<file path="config.mk">
export PLATFORM = ihp-sg13g2
export DESIGN_NAME = decode_stage
export DESIGN_NICKNAME = d
export VERILOG_FILES = /design/src/rtl/decode_stage.sv
export SDC_FILE = /design/constraint.sdc
export NUM_CORES = 1
export LEC_CHECK = 0
export BUFFER_PORTS_ARGS = -buffer_cell sg13g2_buf_4
export CAP_MARGIN = 20
export CORE_AREA = 18 18 190 193
export DETAILED_ROUTE_END_ITERATION = 10
export DIE_AREA = 0 0 208 211
export PLACE_DENSITY = 0.65
export SETUP_SLACK_MARGIN = 0.4
export SYNTH_ARGS = -nofsm -noshare
export SYNTH_HDL_FRONTEND = slang
export SYNTH_SLANG_ARGS = --single-unit
</file>
<file path="constraint.sdc">
create_clock -name clk -period 1.15 [get_ports clk]
set_input_delay 0.0575 -clock clk [delete_from_list [all_inputs] [get_ports clk]]
set_output_delay 0.0575 -clock clk [all_outputs]
set_load 0.01 [all_outputs]
</file>
<file path="src/rtl/decode_stage.sv">
`default_nettype none
// +--------------------------------------------------------------------------+
// | Module   : decode_stage                                                  |
// | Purpose  : Pipeline instruction-decode stage. Accepts an instruction and |
// |            PC from fetch, classifies the opcode, fetches source operands |
// |            over two request/acknowledge register-file read ports (acks   |
// |            in any order) and presents IR/PC/X/Y to execute. Supports     |
// |            stall, flush, illegal-opcode flagging and sticky HALT.        |
// | Ports    : clk, rst_n (async, active low)                                |
// |            in_ir/in_pc/in_valid/in_ready       - fetch handshake         |
// |            out_ir/out_pc/out_x/out_y/out_illegal/out_valid/out_ready     |
// |                                                - execute handshake       |
// |            rdN_addr/rdN_en/rdN_ack/rdN_data    - register-file reads     |
// |            stall, flush                        - pipeline control        |
// |            halted                              - sticky HALT retired     |
// | Revision : 1.0 - initial release                                         |
// +--------------------------------------------------------------------------+
module decode_stage #(
  parameter int unsigned WIDTH        = 32,   // >= 32
  parameter int unsigned REG_ADDR_LEN = 5,    // <= 5
  parameter logic [5:0]  OP_RTYPE     = 6'h00,
  parameter logic [5:0]  OP_ITYPE     = 6'h01,
  parameter logic [5:0]  OP_BRANCH    = 6'h02,
  parameter logic [5:0]  OP_JTYPE     = 6'h03,
  parameter logic [5:0]  OP_NOP       = 6'h3E,
  parameter logic [5:0]  OP_HALT      = 6'h3F
) (
  input  logic                    clk,
  input  logic                    rst_n,
  input  logic [WIDTH-1:0]        in_ir,
  input  logic [WIDTH-3:0]        in_pc,
  input  logic                    in_valid,
  output logic                    in_ready,
  output logic [WIDTH-1:0]        out_ir,
  output logic [WIDTH-3:0]        out_pc,
  output logic [WIDTH-1:0]        out_x,
  output logic [WIDTH-1:0]        out_y,
  output logic                    out_illegal,
  output logic                    out_valid,
  input  logic                    out_ready,
  output logic [REG_ADDR_LEN-1:0] rd1_addr,
  output logic [REG_ADDR_LEN-1:0] rd2_addr,
  output logic                    rd1_en,
  output logic                    rd2_en,
  input  logic                    rd1_ack,
  input  logic                    rd2_ack,
  input  logic [WIDTH-1:0]        rd1_data,
  input  logic [WIDTH-1:0]        rd2_data,
  input  logic                    stall,
  input  logic                    flush,
  output logic                    halted
);

  localparam logic [1:0] c_ST_IDLE  = 2'd0;
  localparam logic [1:0] c_ST_READ  = 2'd1;
  localparam logic [1:0] c_ST_VALID = 2'd2;

  localparam logic [WIDTH-1:0] c_NOP_WORD = WIDTH'({OP_NOP, 26'b0});

  // FSM
  logic [1:0] r_state;
  logic [1:0] w_state_nxt;

  // Datapath registers
  logic [WIDTH-1:0]        r_ir;
  logic [WIDTH-3:0]        r_pc;
  logic [WIDTH-1:0]        r_x;
  logic [WIDTH-1:0]        r_y;
  logic                    r_illegal;
  logic                    r_is_halt;
  logic                    r_halted;
  logic [REG_ADDR_LEN-1:0] r_rd1_addr;
  logic [REG_ADDR_LEN-1:0] r_rd2_addr;
  logic                    r_rd1_en;
  logic                    r_rd2_en;

  // Decode of the incoming word
  logic [5:0]              w_opcode;
  logic [REG_ADDR_LEN-1:0] w_rd;
  logic [REG_ADDR_LEN-1:0] w_rs;
  logic [REG_ADDR_LEN-1:0] w_rt;
  logic [WIDTH-1:0]        w_simm;
  logic [WIDTH-1:0]        w_tgt;
  logic                    w_need1;
  logic                    w_need2;
  logic [REG_ADDR_LEN-1:0] w_a1;
  logic [REG_ADDR_LEN-1:0] w_a2;
  logic [WIDTH-1:0]        w_x;
  logic [WIDTH-1:0]        w_y;
  logic                    w_illegal;
  logic                    w_is_halt;

  // Control strobes
  logic w_accept;
  logic w_out_hs;
  logic w_take1;
  logic w_take2;
  logic w_en1_nxt;
  logic w_en2_nxt;

  assign w_opcode = in_ir[31:26];
  assign w_rd     = in_ir[21 +: REG_ADDR_LEN];
  assign w_rs     = in_ir[16 +: REG_ADDR_LEN];
  assign w_rt     = in_ir[11 +: REG_ADDR_LEN];
  assign w_simm   = WIDTH'($signed(in_ir[15:0]));
  assign w_tgt    = WIDTH'(in_ir[25:0]);

  // Opcode classification. An if-chain rather than a case keeps the
  // behaviour well defined even if two opcode parameters are set equal.
  always_comb begin
    w_need1   = 1'b0;
    w_need2   = 1'b0;
    w_a1      = '0;
    w_a2      = '0;
    w_x       = '0;
    w_y       = '0;
    w_illegal = 1'b0;
    w_is_halt = 1'b0;
    if (w_opcode == OP_RTYPE) begin
      w_need1 = 1'b1;
      w_need2 = 1'b1;
      w_a1    = w_rs;
      w_a2    = w_rt;
    end else if (w_opcode == OP_ITYPE) begin
      w_need1 = 1'b1;
      w_a1    = w_rs;
      w_y     = w_simm;
    end else if (w_opcode == OP_BRANCH) begin
      w_need1 = 1'b1;
      w_a1    = w_rd;
      w_y     = w_simm;
    end else if (w_opcode == OP_JTYPE) begin
      w_x     = w_tgt;
    end else if (w_opcode == OP_NOP) begin
      // no reads, zero operands
    end else if (w_opcode == OP_HALT) begin
      w_is_halt = 1'b1;
    end else begin
      w_illegal = 1'b1;
    end
  end

  // ---------------------------------------------------------------- FSM: state register
  always_ff @(posedge clk or negedge rst_n) begin
    if (!rst_n) begin
      r_state <= c_ST_IDLE;
    end else begin
      r_state <= w_state_nxt;
    end
  end

  // ---------------------------------------------------------------- FSM: outputs / strobes
  always_comb begin
    in_ready  = 1'b0;
    out_valid = (r_state == c_ST_VALID);
    // A held HALT blocks the back-to-back accept so nothing follows it in.
    if (!stall && !r_halted) begin
      if (r_state == c_ST_IDLE) begin
        in_ready = 1'b1;
      end else if (r_state == c_ST_VALID) begin
        in_ready = out_ready && !r_is_halt;
      end
    end
    // in_ready is not masked by flush; a flush simply discards the accept.
    w_accept  = in_valid && in_ready && !flush;
    w_out_hs  = (r_state == c_ST_VALID) && out_ready && !stall && !flush;
    w_take1   = (r_state == c_ST_READ) && r_rd1_en && rd1_ack && !stall && !flush;
    w_take2   = (r_state == c_ST_READ) && r_rd2_en && rd2_ack && !stall && !flush;
    w_en1_nxt = r_rd1_en && !w_take1;
    w_en2_nxt = r_rd2_en && !w_take2;
  end

  // ---------------------------------------------------------------- FSM: next state
  always_comb begin
    w_state_nxt = r_state;
    if (flush) begin
      w_state_nxt = c_ST_IDLE;
    end else if (!stall) begin
      case (r_state)
        c_ST_IDLE: begin
          if (w_accept) begin
            w_state_nxt = (w_need1 || w_need2) ? c_ST_READ : c_ST_VALID;
          end
        end
        c_ST_READ: begin
          if (!w_en1_nxt && !w_en2_nxt) begin
            w_state_nxt = c_ST_VALID;
          end
        end
        c_ST_VALID: begin
          if (w_out_hs) begin
            if (w_accept) begin
              w_state_nxt = (w_need1 || w_need2) ? c_ST_READ : c_ST_VALID;
            end else begin
              w_state_nxt = c_ST_IDLE;
            end
          end
        end
        default: w_state_nxt = c_ST_IDLE;
      endcase
    end
  end

  // ---------------------------------------------------------------- Datapath
  always_ff @(posedge clk or negedge rst_n) begin
    if (!rst_n) begin
      r_ir       <= c_NOP_WORD;
      r_pc       <= '0;
      r_x        <= '0;
      r_y        <= '0;
      r_illegal  <= 1'b0;
      r_is_halt  <= 1'b0;
      r_halted   <= 1'b0;
      r_rd1_addr <= '0;
      r_rd2_addr <= '0;
      r_rd1_en   <= 1'b0;
      r_rd2_en   <= 1'b0;
    end else if (flush) begin
      // halted is deliberately left untouched: only reset clears it.
      r_ir     <= c_NOP_WORD;
      r_rd1_en <= 1'b0;
      r_rd2_en <= 1'b0;
    end else if (!stall) begin
      if (w_accept) begin
        r_ir       <= in_ir;
        r_pc       <= in_pc;
        r_x        <= w_x;
        r_y        <= w_y;
        r_illegal  <= w_illegal;
        r_is_halt  <= w_is_halt;
        r_rd1_addr <= w_a1;
        r_rd2_addr <= w_a2;
        r_rd1_en   <= w_need1;
        r_rd2_en   <= w_need2;
      end else begin
        // Accept and ack capture are mutually exclusive (IDLE/VALID vs READ).
        if (w_take1) begin
          r_x      <= rd1_data;
          r_rd1_en <= 1'b0;
        end
        if (w_take2) begin
          r_y      <= rd2_data;
          r_rd2_en <= 1'b0;
        end
      end
      if (w_out_hs && r_is_halt) begin
        r_halted <= 1'b1;
      end
    end
  end

  assign out_ir      = r_ir;
  assign out_pc      = r_pc;
  assign out_x       = r_x;
  assign out_y       = r_y;
  assign out_illegal = r_illegal;
  assign rd1_addr    = r_rd1_addr;
  assign rd2_addr    = r_rd2_addr;
  assign rd1_en      = r_rd1_en;
  assign rd2_en      = r_rd2_en;
  assign halted      = r_halted;

endmodule
`default_nettype wire

</file>
== After elaboration in Yosys (flattened, before gate mapping) ==
Index checks and enable logic that the tools add are counted.

* Flip-flop bits (word level): 143
* Latch bits: 0
* RAM bits: 0
* ROM bits: 0
* Output and inout port bits: 142
* Logic and storage cells: 121
* Memories kept: 0

* Add/sub/neg operators: 0
* Multipliers: 0
* Div/mod/pow operators: 0
* Order comparisons: 0
* Equality and inequality tests: 11
* Shifts and indexed selects: 0
* Muxes and demuxes: 53
* Bitwise operators: 2
* Reductions and logical operators: 43

{| class="wikitable"
|+ Operators with widths
! operator !! number
|-
| 32-bit two-way mux || 10
|-
| 26-bit two-way mux || 4
|-
| 1-bit two-way mux || 27
|-
| 5-bit two-way mux || 4
|-
| 1-bit logical AND || 19
|-
| 2-bit two-way mux || 7
|-
| 6-bit by 2-bit equality test with 1-bit output (second input constant) || 2
|-
| 6-bit equality test (second input constant) || 2
|-
| 3-bit AND reduction || 4
|-
| 1-bit zero test || 8
|-
| 6-bit by 1-bit equality test with 1-bit output (second input constant) || 1
|-
| 6-bit zero test || 1
|-
| 2-bit one-hot mux with 3 select lines || 1
|-
| 2-bit AND reduction || 3
|-
| 2-bit nonzero test || 3
|-
| 3-bit nonzero test || 2
|-
| 4-bit AND reduction || 1
|-
| 3-bit by 1-bit inequality test with 1-bit output (second input constant) || 1
|-
| 3-bit by 2-bit inequality test with 1-bit output (second input constant) || 1
|-
| 3-bit inequality test (second input constant) || 1
|-
| 2-bit by 1-bit equality test with 1-bit output (second input constant) || 1
|-
| 2-bit equality test (second input constant) || 1
|-
| 2-bit zero test || 1
|-
| 2-bit by 1-bit inequality test with 1-bit output (second input constant) || 1
|-
| 2 further kinds || 3
|}

== Logic depth before layout (Yosys ltp) ==
Gate-level depths: netlist of the first run.

* Depth after elaboration: 13
* Mapped depth: 8

== Worst setup path before layout of the first run ==
Ideal clock, no wire load.

* Kind: register -> register
* Start: register r_state[0]
* End: register r_pc[25], in the netlist out_pc[25]
* Setup time: 118 ps
* Data arrival time: 956 ps
* Required time: 1032 ps
* Setup slack: 75 ps
* Stages on the path, launching flop included: 8
* Period minus slack after synthesis: 1075 ps
* Path through: dfrbpq_1 or3_1 a21oi_2 nand3_1 buf_4 buf_8 buf_4 mux2_1

* Longest elaborated chain between the ends: 7
* Elaborated cells on any way between the ends: 8
* Those cells by class: 1 x eq/ne; 3 x mux; 4 x reduce/logical

{| class="wikitable"
|+ Ends and longest elaborated chain
! item !! RTL line !! source
|-
| start, declared || 61 || <nowiki>logic [1:0] r_state;</nowiki>
|-
| start signal, assigned || 146 || <nowiki>r_state <= c_ST_IDLE;</nowiki>
|-
| start signal, assigned || 148 || <nowiki>r_state <= w_state_nxt;</nowiki>
|-
| 2-bit equality test || 160 || <nowiki>end else if (r_state == c_ST_VALID) begin</nowiki>
|-
| 1-bit two-way mux || 160 ||
|-
| 1-bit two-way mux (*) || 158 || <nowiki>if (r_state == c_ST_IDLE) begin</nowiki>
|-
| 1-bit two-way mux (*) || 157 || <nowiki>if (!stall && !r_halted) begin</nowiki>
|-
| named net in_ready || 33 || <nowiki>output logic in_ready,</nowiki>
|-
| 1-bit logical AND (*) (2 in a row) || 165 || <nowiki>w_accept = in_valid && in_ready && !flush;</nowiki>
|-
| 3-bit AND reduction (no source line) (*) || n/a ||
|-
| end signal, assigned || 226 || <nowiki>r_pc <= in_pc;</nowiki>
|-
| end, declared || 66 || <nowiki>logic [WIDTH-3:0] r_pc;</nowiki>
|}

The timed path passes the listed nets; every way through them passes the cells marked *.
A chain may end at the register's enable or synchronous reset.

== Final worst setup path of the first run ==
* Start: register r_halted, in the netlist halted
* End: register r_y[22], in the netlist out_y[22]

* Longest elaborated chain between the ends: 7
* Elaborated cells on any way between the ends: 8
* Those cells by class: 2 x mux; 6 x reduce/logical

{| class="wikitable"
|+ Ends and longest elaborated chain
! item !! RTL line !! source
|-
| start, declared || 71 || <nowiki>logic r_halted;</nowiki>
|-
| start signal, assigned || 213 || <nowiki>r_halted <= 1'b0;</nowiki>
|-
| start signal, assigned || 247 || <nowiki>r_halted <= 1'b1;</nowiki>
|-
| 1-bit zero test (*) || 157 ||
|-
| 1-bit logical AND (*) || 157 ||
|-
| 1-bit two-way mux (*) || 157 ||
|-
| 1-bit logical AND (*) (2 in a row) || 165 ||
|-
| 2-bit nonzero test (no source line) || n/a ||
|-
| 3-bit AND reduction (no source line) || n/a ||
|-
| end signal, assigned || 228 || <nowiki>r_y <= w_y;</nowiki>
|-
| end signal, assigned || 242 || <nowiki>r_y <= rd2_data;</nowiki>
|-
| end, declared || 68 || <nowiki>logic [WIDTH-1:0] r_y;</nowiki>
|}

Mark *: on every way between the ends. The rest lies on a longest branch, timed or not.

==> key figures, run 1 <==
Floorplanning
  • Initial Util: 40.0%
  • Die Width: 208 um
  • # Taps: 0
  • Num ports: 276
  • Die height: 211 um
  • # rows: 46
  • Core area: 29800 um^2
  • Die Area: 43900 um^2

Drt
  • Metal3 wire len: 15500 um
  • Initial DRC count: 455
  • Post-DR vias/cell: 5.72
  • DR pass1 iterations: 4
  • # DRC: 0
  • Wire per inst: 33.1 um
  • Metal4 wire length: 1920 um
  • ANT nets after route: 0
  • DR vias: 7090
  • Final wirelength: 41100 um
  • Metal2 WL: 23600 um

Cells and area
  • Antenna cells: 0
  • Layout Area Growth over Synthesis: 99.2%
  • Non-filler cells, final: 1240
  • Core Util, Final: 79.8%
  • Post-Layout Inst Area: 23800 um^2
  • Layout Nets: 1361
  • Ratio of cells with drive above 1 in the final layout: 53.2%

Global routing
  • Largest net degree at the start of global routing: 17
  • Total gr overflow: 0
  • Initial antenna violation count: 0
  • First-pass GRT wire length: 56100 um
  • Vias in the first global route: 7227
  • GRT Overall Usage: 11.4%

Setup path
  • R2R Setup Slk: -0.04 ns
  • R2r endpoint: out_y[22]$_DFFE_PN0P_
  • CP max FO: 8
  • Req. time, crit path: 1.39 ns
  • Critical path startpoint category: register
  • Worst Setup EP: out_y[22]$_DFFE_PN0P_
  • RR Startpoint: halted$_DFFE_PN0P_
  • CP Class: reg2reg
  • Critical Path AT: 1.43 ns
  • Crit. Startpoint: halted$_DFFE_PN0P_
  • FF-to-FF path depth: 9
  • Endpoint class of the critical path: register

Outcome
  • Outcome: finished with violations
  • Violated checks: fanout limit, setup timing

Timing
  • FMAX: 840 MHz
  • RSZ-0062 raised after global routing: yes
  • Final hold viol count: 0
  • Crit path time final: 1.19 ns
  • Final setup viols: 41
  • Max-fanout violation count: 1
  • Final period util: 104%
  • Worst Clk Skew: 0.00864 ns
  • Max-slew headroom: 89.6%
  • Final worst slack: -0.0407 ns
  • Worst-margin pin slew: 0.261 ns
  • Final-report max-slew violation count: 0

Synth
  • Yosys reg bits: 143
  • Post-synthesis mux area share: 9.89%
  • Synth warn: 1
  • Post-Syn Area: 11900 um^2
  • Post-synth net total: 768
  • Post-Synthesis Cells: 634
  • Compound-Gate Fraction of Synth Area: 7.76%
  • Largest family of logic cells by synthesized area: simple AND/OR/NAND/NOR gates
  • XOR/XNOR Fraction of Synth Area: 0.122%
  • Synth unique cells: 29
  • Top_reg_cell synth: dfrbpq_1
  • Sequential area share after synthesis: 58.7%
  • Post-synthesis simple-gate area fraction: 16.9%
  • Mapped Avg Cell Area: 18.8 um^2

Place
  • Dpl ws: -0.0550 ns
  • DP HPWL: 26200 um
  • Routability cong.: 0.560
  • Post-DP Area: 16600 um^2
  • Cell count after placement: 969
  • Port Buffers: 275

Pwr
  • Total chip power: 0.0166 W
  • P_leak: 736 nW
  • Pwr dens: 696 nW/um^2
  • Max rail drop VDD: 14.2 mV

Clock tree
  • Worst-skew pair later-pin latency: 0.37 ns
  • Clock Pin Slew Worst Setup and Hold Paths: 0.03 ns
  • Total CTS buffers: 49
  • Clock sink total: 143
  • Root Buffer: buf_8
  • H-tree lvl count: 5
  • Clk buf depth: 3
  • CTS tree: built

Hold path
  • Hold Crit Class: in2reg

Run
  • Max_cap viols: 0
==> synthesized netlist by cell type (6+ instances only) <==
| cell type | number | area (um^2) |
|---|---|---|
| buf_8 | 7 | 165 |
| dfrbpq_1 | 143 | 7010 |
| buf_4 | 13 | 189 |
| nand3_1 | 36 | 327 |
| mux2_1 | 65 | 1180 |
| a21oi_1 | 46 | 417 |
| nor2b_1 | 35 | 318 |
| a22oi_1 | 33 | 358 |
| and2_1 | 7 | 63.5 |
| o21ai_1 | 12 | 109 |
| nand2_1 | 133 | 965 |
| nor3_1 | 6 | 54.4 |
| buf_2 | 17 | 154 |
| inv_1 | 39 | 212 |
| nor2_1 | 11 | 79.8 |
| buf_1 | 9 | 65.3 |
==> cell type report <==
cell class,count,area (um^2)
inverter,39,221
timing repair buffer,588,10200
clock buffer,49,1500
clock inverter,15,81.6
fill,953,6030
multi-input combinational,406,4560
sequential,143,7240
==> per-stage QoR <==
stage	hold WS, ns	setup TNS, ns
global placement	0.240	-0.436
detailed placement	0.243	-1.34
global route	0.00938	-6.46
floorplan	0.155	0
CTS	-0.125	0
finish	0.0229	-0.429
==> repair_timing <==
action	4_1_cts	5_1_grt
hold endpoints to repair	142	3
hold buffers	128	3
setup endpoints to repair	166	283
setup buffers	27	49
gates resized for setup	177	257
pin swaps	55	25
==> critical path, stage by stage, from the launching register on <==
cell and delay, ns:
dfrbpq_2 0.18, or3_1 0.15, a21oi_2 0.08, nand3_1 0.11
buf_1 0.11, buf_8 0.10, buf_16 0.09, buf_16 0.08
nand3_1 0.03, nor2b_1 0.12
==> sequential cells by signal, summed over array words and instances, names as in the netlist <==
register,cells
halted,1
out_illegal,1
out_ir,32
out_pc,30
out_x,32
out_y,32
r_is_halt,1
r_state,2
rd1_addr,5
rd1_en,1
rd2_addr,5
rd2_en,1
==> worst min-delay path by stage <==
stage / start / depth (start not counted) / slack, ns / endpoint
floorplan: rst_n / 0 / 0.15 / halted$_DFFE_PN0P_
global placement: in_ir[20] / 3 / 0.24 / out_ir[20]$_DFFE_PN0P_
detailed placement: in_ir[20] / 3 / 0.24 / out_ir[20]$_DFFE_PN0P_
CTS: in_ir[14] / 3 / -0.12 / out_ir[14]$_DFFE_PN0P_
global route: flush / 3 / 0.009 / out_ir[20]$_DFFE_PN0P_
finish: rd2_ack / 4 / 0.02 / rd2_en$_DFFE_PN0P_
==> cell usage in the layout (no fill, tap or decap), drive strengths merged <==
master / netlist / routed
nor2b: 36 / 36
xnor2: 1 / 1
nor3: 6 / 6
inv: 39 / 54
a21oi: 48 / 48
buf: 46 / 506
and2: 7 / 7
nor4: 1 / 1
mux2: 65 / 65
dfrbpq: 143 / 143
nand4: 4 / 4
dlygate4sd3: 0 / 131
and4: 3 / 3
or4: 1 / 1
o21ai: 12 / 12
a21o: 1 / 1
or3: 1 / 1
nor2: 12 / 12
a22oi: 33 / 33
nand3: 36 / 36
and3: 1 / 1
nand2b: 5 / 5
nand2: 133 / 133
==> power by group <==
part           switching [W]  internal (W)  total, W
combinational       0.000902       0.00184   0.00275
sequential          0.000265       0.00746   0.00772
clock                0.00192       0.00416   0.00609
total                0.00309        0.0135    0.0166
==> metal layers <==
metal	vias to the layer above	global-route usage, %	part of all wire, %
Metal5	-	0	0
Metal4	0	0.744	4.7
Metal3	239	16.0	38
Metal2	3409	30.2	58
Metal1	3442	-	-
==> cells by family (layout without fill, tap and decap cells) <==
logic type	after synthesis	in the layout
AND/OR/NAND/NOR	246	246
flip-flops	143	143
AO/OA/AOI/OAI	94	94
buffers and inverters	85	691
multiplexers	65	65
XOR/XNOR	1	1
(Power assumes the default switching activity.)
==> run 2: changes to the inputs <==
- CELL_PAD_IN_SITES_DETAIL_PLACEMENT: default -> 1
- CELL_PAD_IN_SITES_GLOBAL_PLACEMENT: default -> 1
- CORE_AREA: 18 18 190 193 -> 18 18 194 197
- DIE_AREA: 0 0 208 211 -> 0 0 212 215
- PLACE_DENSITY: 0.65 -> 0.78
==> run 2 against run 1 <==
Net effect:
- the run ends with hold timing, fanout limit, setup timing unresolved
- hold slack got worse by 0.048 ns
- clock skew is 0.0021 ns higher
- critical path depth down 2
- sequential power rose by 0.6%
- fmax shrank 10%
- global-route usage increased by 1.5 points
- critical endpoint is now out_y[15]$_DFFE_PN0P_
- largest cell class unchanged
- highest routed layer is now Metal5
==> key figures, run 2 (synthesis gave the netlist of run 1 again) <==
Floorplanning
  • Core area: 31200 um^2 (was 29800 um^2)
  • Num ports: 276 (unchanged)
  • # Taps: 0 (unchanged)
  • Die height: 215 um (was 211 um)
  • Die Area: 45600 um^2 (was 43900 um^2)
  • Initial Util: 38.2% (was 40.0%)
  • Die Width: 212 um (was 208 um)
  • # rows: 47 (was 46)

Timing
  • RSZ-0062 raised after global routing: yes (unchanged)
  • Final worst slack: -0.177 ns (was -0.0407 ns)
  • Worst-margin pin slew: 0.373 ns (was 0.261 ns)
  • Final setup viols: 139 (was 41)
  • Final hold viol count: 1 (was 0)
  • Crit path time final: 1.33 ns (was 1.19 ns)
  • FMAX: 753 MHz (was 840 MHz)
  • Worst Clk Skew: 0.0107 ns (was 0.00864 ns)
  • Max-slew headroom: 85.1% (was 89.6%)
  • Max-fanout violation count: 1 (unchanged)
  • Final-report max-slew violation count: 0 (unchanged)
  • Final period util: 115% (was 104%)
  • Hold Worst Slack: -0.0247 ns (was 0.0229 ns)

Global routing
  • Largest net degree at the start of global routing: 17 (unchanged)
  • First-pass GRT wire length: 64300 um (was 56100 um)
  • Vias in the first global route: 7457 (was 7227)
  • Initial antenna violation count: 0 (unchanged)
  • Total gr overflow: 0 (unchanged)
  • GRT Overall Usage: 12.9% (was 11.4%)

Cells and area
  • Antenna cells: 0 (unchanged)
  • Most frequent cells in the layout: buf_4, buf_8, dlygate4sd3_1 (unchanged)
  • Fillers: 1610 (was 953)
  • Ratio of cells with drive above 1 in the final layout: 53.0% (was 53.2%)
  • Footprint of the multi-input gates: 4590 um^2 (was 4560 um^2)
  • Layout Area Growth over Synthesis: 104% (was 99.2%)
  • Layout Nets: 1375 (was 1361)
  • Storage cell area: 7230 um^2 (was 7240 um^2)
  • Most common cell after layout, fill and taps aside: buf_4 (unchanged)

Setup path
  • Req. time, crit path: 1.41 ns (was 1.39 ns)
  • Crit-path slowest cell: nand4_1 (was dfrbpq_2)
  • Cell mode on critical path: nor2b_2
  • R2R Setup Slk: -0.18 ns (was -0.04 ns)
  • Critical Path AT: 1.58 ns (was 1.43 ns)
  • CP delay by family, top: simple AND/OR/NAND/NOR gates (unchanged)
  • Max stage delay on crit path: 0.21 ns (was 0.18 ns)
  • CP max FO: 8 (unchanged)
  • Critical path startpoint category: register (unchanged)
  • Endpoint class of the critical path: register (unchanged)
  • WP buf/inv: 2 (was 4)
  • CP Class: reg2reg (unchanged)
  • Crit path cell chain: nor2b_2, nand4_1, buf_4, buf_1, nand2_1, nand3_1, nor2b_2 (was or3_1, a21oi_2, nand3_1, buf_1, buf_8, buf_16, buf_16, nand3_1, nor2b_1)

Drt
  • Final wirelength: 56200 um (was 41100 um)
  • DR vias: 8121 (was 7090)
  • Initial DRC count: 597 (was 455)
  • # DRC: 0 (unchanged)
  • Wire per inst: 44.8 um (was 33.1 um)
  • Post-DR vias/cell: 6.48 (was 5.72)
  • DR pass1 iterations: 6 (was 4)
  • ANT nets after route: 0 (unchanged)

Clock tree
  • Root Buffer: buf_8 (unchanged)
  • Clock Pin Slew Worst Setup and Hold Paths: 0.03 ns (about the same)
  • Worst-skew pair later-pin latency: 0.38 ns (was 0.37 ns)
  • Total CTS buffers: 49 (unchanged)
  • Clock sink total: 143 (unchanged)
  • CTS tree: built (unchanged)
  • Clk buf depth: 3 (unchanged)
  • H-tree lvl count: 5 (unchanged)

Run
  • Max_cap viols: 0 (unchanged)

Place
  • Port Buffers: 275 (unchanged)
  • DP HPWL: 28100 um (was 26200 um)
  • Routability cong.: 0.548 (was 0.560)

Outcome
  • Outcome: finished with violations (unchanged)
  • Violated checks: hold timing, fanout limit, setup timing (was fanout limit, setup timing)

Pwr
  • Total chip power: 0.0172 W (was 0.0166 W)
  • P_leak: 619 nW (was 736 nW)
  • Max rail drop VDD: 25.4 mV (was 14.2 mV)
  • Pwr dens: 705 nW/um^2 (was 696 nW/um^2)

Hold path
  • Hold Crit Class: in2reg (unchanged)
## run 2: worst reg2reg max path: cells and delay by family (launching register included)
family / cells / stage delay [ns]
buf+inv: 2 / 0.32
flops: 1 / 0.20
simple gates: 5 / 0.69
## run 2: report_power, final
part | internal, W | switching (W)
logic | 0.00197 | 0.00109
registers | 0.00745 | 0.000316
clock network | 0.00417 | 0.00216
## run 2: area by class of cell
| class | instances | share of cell area (%) |
|---|---|---|
| Timing Repair Buffer | 602 | 44.0 |
| Sequential cell | 143 | 29.7 |
| Multi-Input combinational cell | 406 | 18.9 |
| Clock buffer | 49 | 6.18 |
| Inverter | 39 | 0.925 |
| Clock inverter | 15 | 0.336 |
## run 2: repair_timing
item / 4_1_cts / 5_1_grt
pin swaps: 35 / 33
hold buffers: 128 / 5
resized for setup: 137 / 321
setup buffers: 20 / 58
setup endpoints to repair: 164 / 279
endpoints found under the hold margin: 140 / 2
## run 2: per-stage QoR
step | utilization [%] | setup TNS, ns | cell area [um^2] | setup slack, ns | cells
global route | 78.0 | -21.20 | 24300 | -0.282 | 1254
finish | 78.0 | -12.47 | 24300 | -0.177 | 1254
CTS | 69.3 | -4.30 | 21600 | -0.0861 | 1191
global placement | 53.5 | -0.0285 | 16700 | -0.00638 | 976
floorplan | - | 0 | 12200 | 0.0973 | 634
detailed placement | 53.6 | -4.56 | 16700 | -0.215 | 979
## run 2: worst paths after layout
path                                                end  depth (start not counted)               startpoint
worst max-delay path              out_y[15]$_DFFE_PN0P_                          7   r_state[0]$_DFFE_PN0P_
worst min-delay path              out_y[31]$_DFFE_PN0P_                          4             rd2_data[31]
worst max register to register    out_y[15]$_DFFE_PN0P_                          7   r_state[0]$_DFFE_PN0P_
worst min register to register  rd1_addr[2]$_DFFE_PN0P_                          2  rd1_addr[2]$_DFFE_PN0P_
max in group asynchronous        out_pc[20]$_DFFE_PN0P_                          4                    rst_n
min in group asynchronous         out_ir[6]$_DFFE_PN0P_                          2                    rst_n
## run 2: layer usage
layer   part of all wire, %  vias up  GRT usage (%)  wire length [um]
Metal5                0.045        -              0                25
Metal4                  7.8        5          0.771              4370
Metal3                   36      403           16.8             20400
Metal2                   56     4236           36.5             31400
Metal1                    -     3477              -                 -
==> run 3: changes to the inputs <==
--- a/config.mk
+++ b/config.mk
@@ -14,2 +14,3 @@
 export DIE_AREA = 0 0 212 215
+export HOLD_SLACK_MARGIN = 0.05
 export PLACE_DENSITY = 0.78
==> constraint.sdc (replaced) <==
create_clock -name clk -period 1.15 [get_ports clk]
set_input_delay 0.23 -clock clk [delete_from_list [all_inputs] [get_ports clk]]
set_output_delay 0.23 -clock clk [all_outputs]
set_load 0.01 [all_outputs]
==> run 3 against run 2 <==
Net effect:
- register-to-register slack worse by 0.11 ns
- the flow finishes with violations (fanout limit, setup timing)
- cell area is 0.81% higher
- die area stayed put
- flip-flop and latch count stayed put
- setup slack worse by 0.11 ns
- via count is 3.6% higher
- combinational power hardly changed
- critical path depth is 1 lower
- first-iteration DRC count is 35% higher
- largest power group unchanged
- sequential share of layout area is 0.14 points lower
- wire length is 4.2% higher
==> key figures, run 3 (synthesis gave the netlist of run 1 again) <==
Place
  • Dpl ws: -0.187 ns (was -0.215 ns)
  • DP HPWL: 27600 um (was 28100 um)
  • Post-DP Area: 17100 um^2 (was 16700 um^2)
  • Routability cong.: 0.590 (was 0.548)
  • Port Buffers: 275 (unchanged)

Drt
  • Final wirelength: 58500 um (was 56200 um)
  • Initial DRC count: 803 (was 597)
  • ANT nets after route: 0 (unchanged)
  • Post-DR vias/cell: 6.48 (about the same)
  • DR vias: 8414 (was 8121)
  • DR pass1 iterations: 7 (was 6)
  • # DRC: 0 (unchanged)
  • Wire per inst: 45.1 um (was 44.8 um)

Setup path
  • CP delay by family, top: simple AND/OR/NAND/NOR gates (unchanged)
  • WP buf/inv: 1 (was 2)
  • RR Startpoint: r_is_halt$_DFFE_PN0P_ (was r_state[0]$_DFFE_PN0P_)
  • Crit. Startpoint: r_is_halt$_DFFE_PN0P_ (was r_state[0]$_DFFE_PN0P_)
  • CP Class: reg2reg (unchanged)
  • CP max FO: 7 (was 8)
  • FF-to-FF path depth: 6 (was 7)
  • Critical Path AT: 1.64 ns (was 1.58 ns)
  • R2R Setup Slk: -0.29 ns (was -0.18 ns)
  • Critical path startpoint category: register (unchanged)
  • Crit-path slowest cell: nand3_1 (was nand4_1)
  • Max stage delay on crit path: 0.23 ns (was 0.21 ns)
  • WP depth: 6 (was 7)
  • Worst Setup EP: rd2_addr[2]$_DFFE_PN0P_ (was out_y[15]$_DFFE_PN0P_)
  • R2r endpoint: rd2_addr[2]$_DFFE_PN0P_ (was out_y[15]$_DFFE_PN0P_)
  • Endpoint class of the critical path: register (unchanged)
  • Req. time, crit path: 1.36 ns (was 1.41 ns)
  • Crit path cell chain: nand2b_1, a21oi_2, nand3_1, buf_8, nand2b_2, o21ai_1 (was nor2b_2, nand4_1, buf_4, buf_1, nand2_1, nand3_1, nor2b_2)

Global routing
  • Vias in the first global route: 7782 (was 7457)
  • GRT Overall Usage: 13.7% (was 12.9%)
  • Total gr overflow: 0 (unchanged)
  • Largest net degree at the start of global routing: 17 (unchanged)
  • First-pass GRT wire length: 68200 um (was 64300 um)
  • Initial antenna violation count: 0 (unchanged)

Pwr
  • Sw power: 0.00355 W (was 0.00357 W)
  • Sw Share: 20.7% (was 20.8%)
  • P_leak: 594 nW (was 619 nW)
  • Max rail drop VDD: 21.1 mV (was 25.4 mV)
  • Cell internal pwr: 0.0136 W (about the same)
  • Total chip power: 0.0171 W (was 0.0172 W)
  • Logic gate share of total power: 18.0% (was 17.9%)
  • Pwr dens: 699 nW/um^2 (was 705 nW/um^2)
  • Sequential Power Share: 45.5% (was 45.3%)
  • Clock group share of total power: 36.5% (was 36.9%)

Cells and area
  • Most frequent cells in the layout: buf_8, buf_1, buf_4 (was buf_4, buf_8, dlygate4sd3_1)
  • Layout Area Growth over Synthesis: 106% (was 104%)
  • Post-Layout Inst Area: 24500 um^2 (was 24300 um^2)
  • Antenna cells: 0 (unchanged)
  • Layout Nets: 1419 (was 1375)
  • Ratio of cells with drive above 1 in the final layout: 55.9% (was 53.0%)
  • Most common cell after layout, fill and taps aside: buf_8 (was buf_4)

Timing
  • Setup TNS: -25.93 ns (was -12.47 ns)
  • Worst-margin pin slew: 0.294 ns (was 0.373 ns)
  • Final setup viols: 143 (was 139)
  • Max-fanout violation count: 1 (unchanged)
  • RSZ-0062 raised after global routing: yes (unchanged)
  • Max-slew headroom: 88.3% (was 85.1%)
  • Final-report max-slew violation count: 0 (unchanged)
  • Final period util: 125% (was 115%)
  • Final hold viol count: 0 (was 1)
  • Crit path time final: 1.44 ns (was 1.33 ns)
  • FMAX: 696 MHz (was 753 MHz)
  • Worst Clk Skew: 0.00917 ns (was 0.0107 ns)
  • Final worst slack: -0.287 ns (was -0.177 ns)

Outcome
  • Violated checks: fanout limit, setup timing (was hold timing, fanout limit, setup timing)
  • Outcome: finished with violations (unchanged)

Floorplanning
  • # rows: 47 (unchanged)
  • Initial Util: 38.2% (unchanged)
  • Die height: 215 um (unchanged)
  • Num ports: 276 (unchanged)
  • Die Width: 212 um (unchanged)
  • Die Area: 45600 um^2 (unchanged)
  • Core area: 31200 um^2 (unchanged)
  • # Taps: 0 (unchanged)

Clock tree
  • H-tree lvl count: 5 (unchanged)
  • Root Buffer: buf_8 (unchanged)
  • CTS tree: built (unchanged)
  • Clock Pin Slew Worst Setup and Hold Paths: 0.03 ns (about the same)
  • Clock sink total: 143 (unchanged)
  • Total CTS buffers: 49 (unchanged)
  • Clk buf depth: 3 (unchanged)
  • Worst-skew pair later-pin latency: 0.38 ns (about the same)

Run
  • Max_cap viols: 0 (unchanged)

Hold path
  • Hold Crit Depth: 3 (was 4)
  • Hold Crit Class: in2reg (unchanged)
## run 3: cell types whose count changed in the layout (fill, tap and decap cells not counted), moves of 4 or more
cell,delta
buf_16,-5
a21oi_2,-4
dfrbpq_2,+13
nand2_2,+33
a21oi_1,+4
buf_4,-36
buf_8,+54
dfrbpq_1,-13
buf_1,+105
nand2_1,-33
dlygate4sd3_1,-77
## run 3: what timing repair did
item / in CTS / in global routing
endpoints found under the setup margin: 285 / 285
resized for setup: 342 / 186
hold buffers: 55 / 1
pin swaps: 32 / 57
cloned: 0 / 0
setup buffers: 99 / 81
endpoints found under the hold margin: 65 / 1
## run 3: stage by stage
step | hold WS, ns | utilization [%] | std cells
floorplan | 0.271 | - | 634
global placement | 0.275 | 54.9 | 998
detailed placement | 0.278 | 54.9 | 998
CTS | 0.0553 | 71.6 | 1216
global route | 0.0689 | 78.6 | 1298
finish | 0.0813 | 78.6 | 1298
## run 3: worst min-delay path by stage
stage / startpoint / endpoint / slack (ns)
after floorplan: r_is_halt$_DFFE_PN0P_ / r_is_halt$_DFFE_PN0P_ / 0.27
after global placement: rd1_addr[2]$_DFFE_PN0P_ / rd1_addr[2]$_DFFE_PN0P_ / 0.28
after detailed placement: rd1_addr[1]$_DFFE_PN0P_ / rd1_addr[1]$_DFFE_PN0P_ / 0.28
after CTS: in_pc[15] / out_pc[15]$_DFFE_PN0P_ / 0.06
after global routing: rst_n / out_illegal$_DFFE_PN0P_ / 0.07
final: in_ir[26] / out_ir[26]$_DFFE_PN0P_ / 0.08
## run 3: cell type report
cell class                      count  area, um^2
Fill cell                        1651        6680
Clock inverter                     15        81.6
Clock buffer                       49        1500
Sequential cell                   143        7260
Inverter                           39         229
Multi-Input combinational cell    406        4710
Timing Repair Buffer              646       10800
## run 3: power groups by stage
stage	sequential (W)	clock, W	combinational [W]
finish	0.00779	0.00626	0.00308
global route	0.00782	0.00649	0.00321
CTS	0.00774	0.00601	0.00253
detailed placement	0.00758	0	0.00177
global placement	0.00758	0	0.00174
floorplan	0.00762	0	0.000552
## run 3: tightest hold or removal path, delay by kind of cell
family	cells	cell delay, ns
compound gates	1	0.05
buf+inv	1	0.09
simple gates	1	0.04
## run 3: metal layers
| metal | global-route usage (%) | wire (um) | up-vias |
|---|---|---|---|
| Metal5 | 0 | 12 | - |
| Metal4 | 1.58 | 5540 | 6 |
| Metal3 | 16.9 | 19800 | 501 |
| Metal2 | 39.2 | 33200 | 4339 |
| Metal1 | - | - | 3568 |
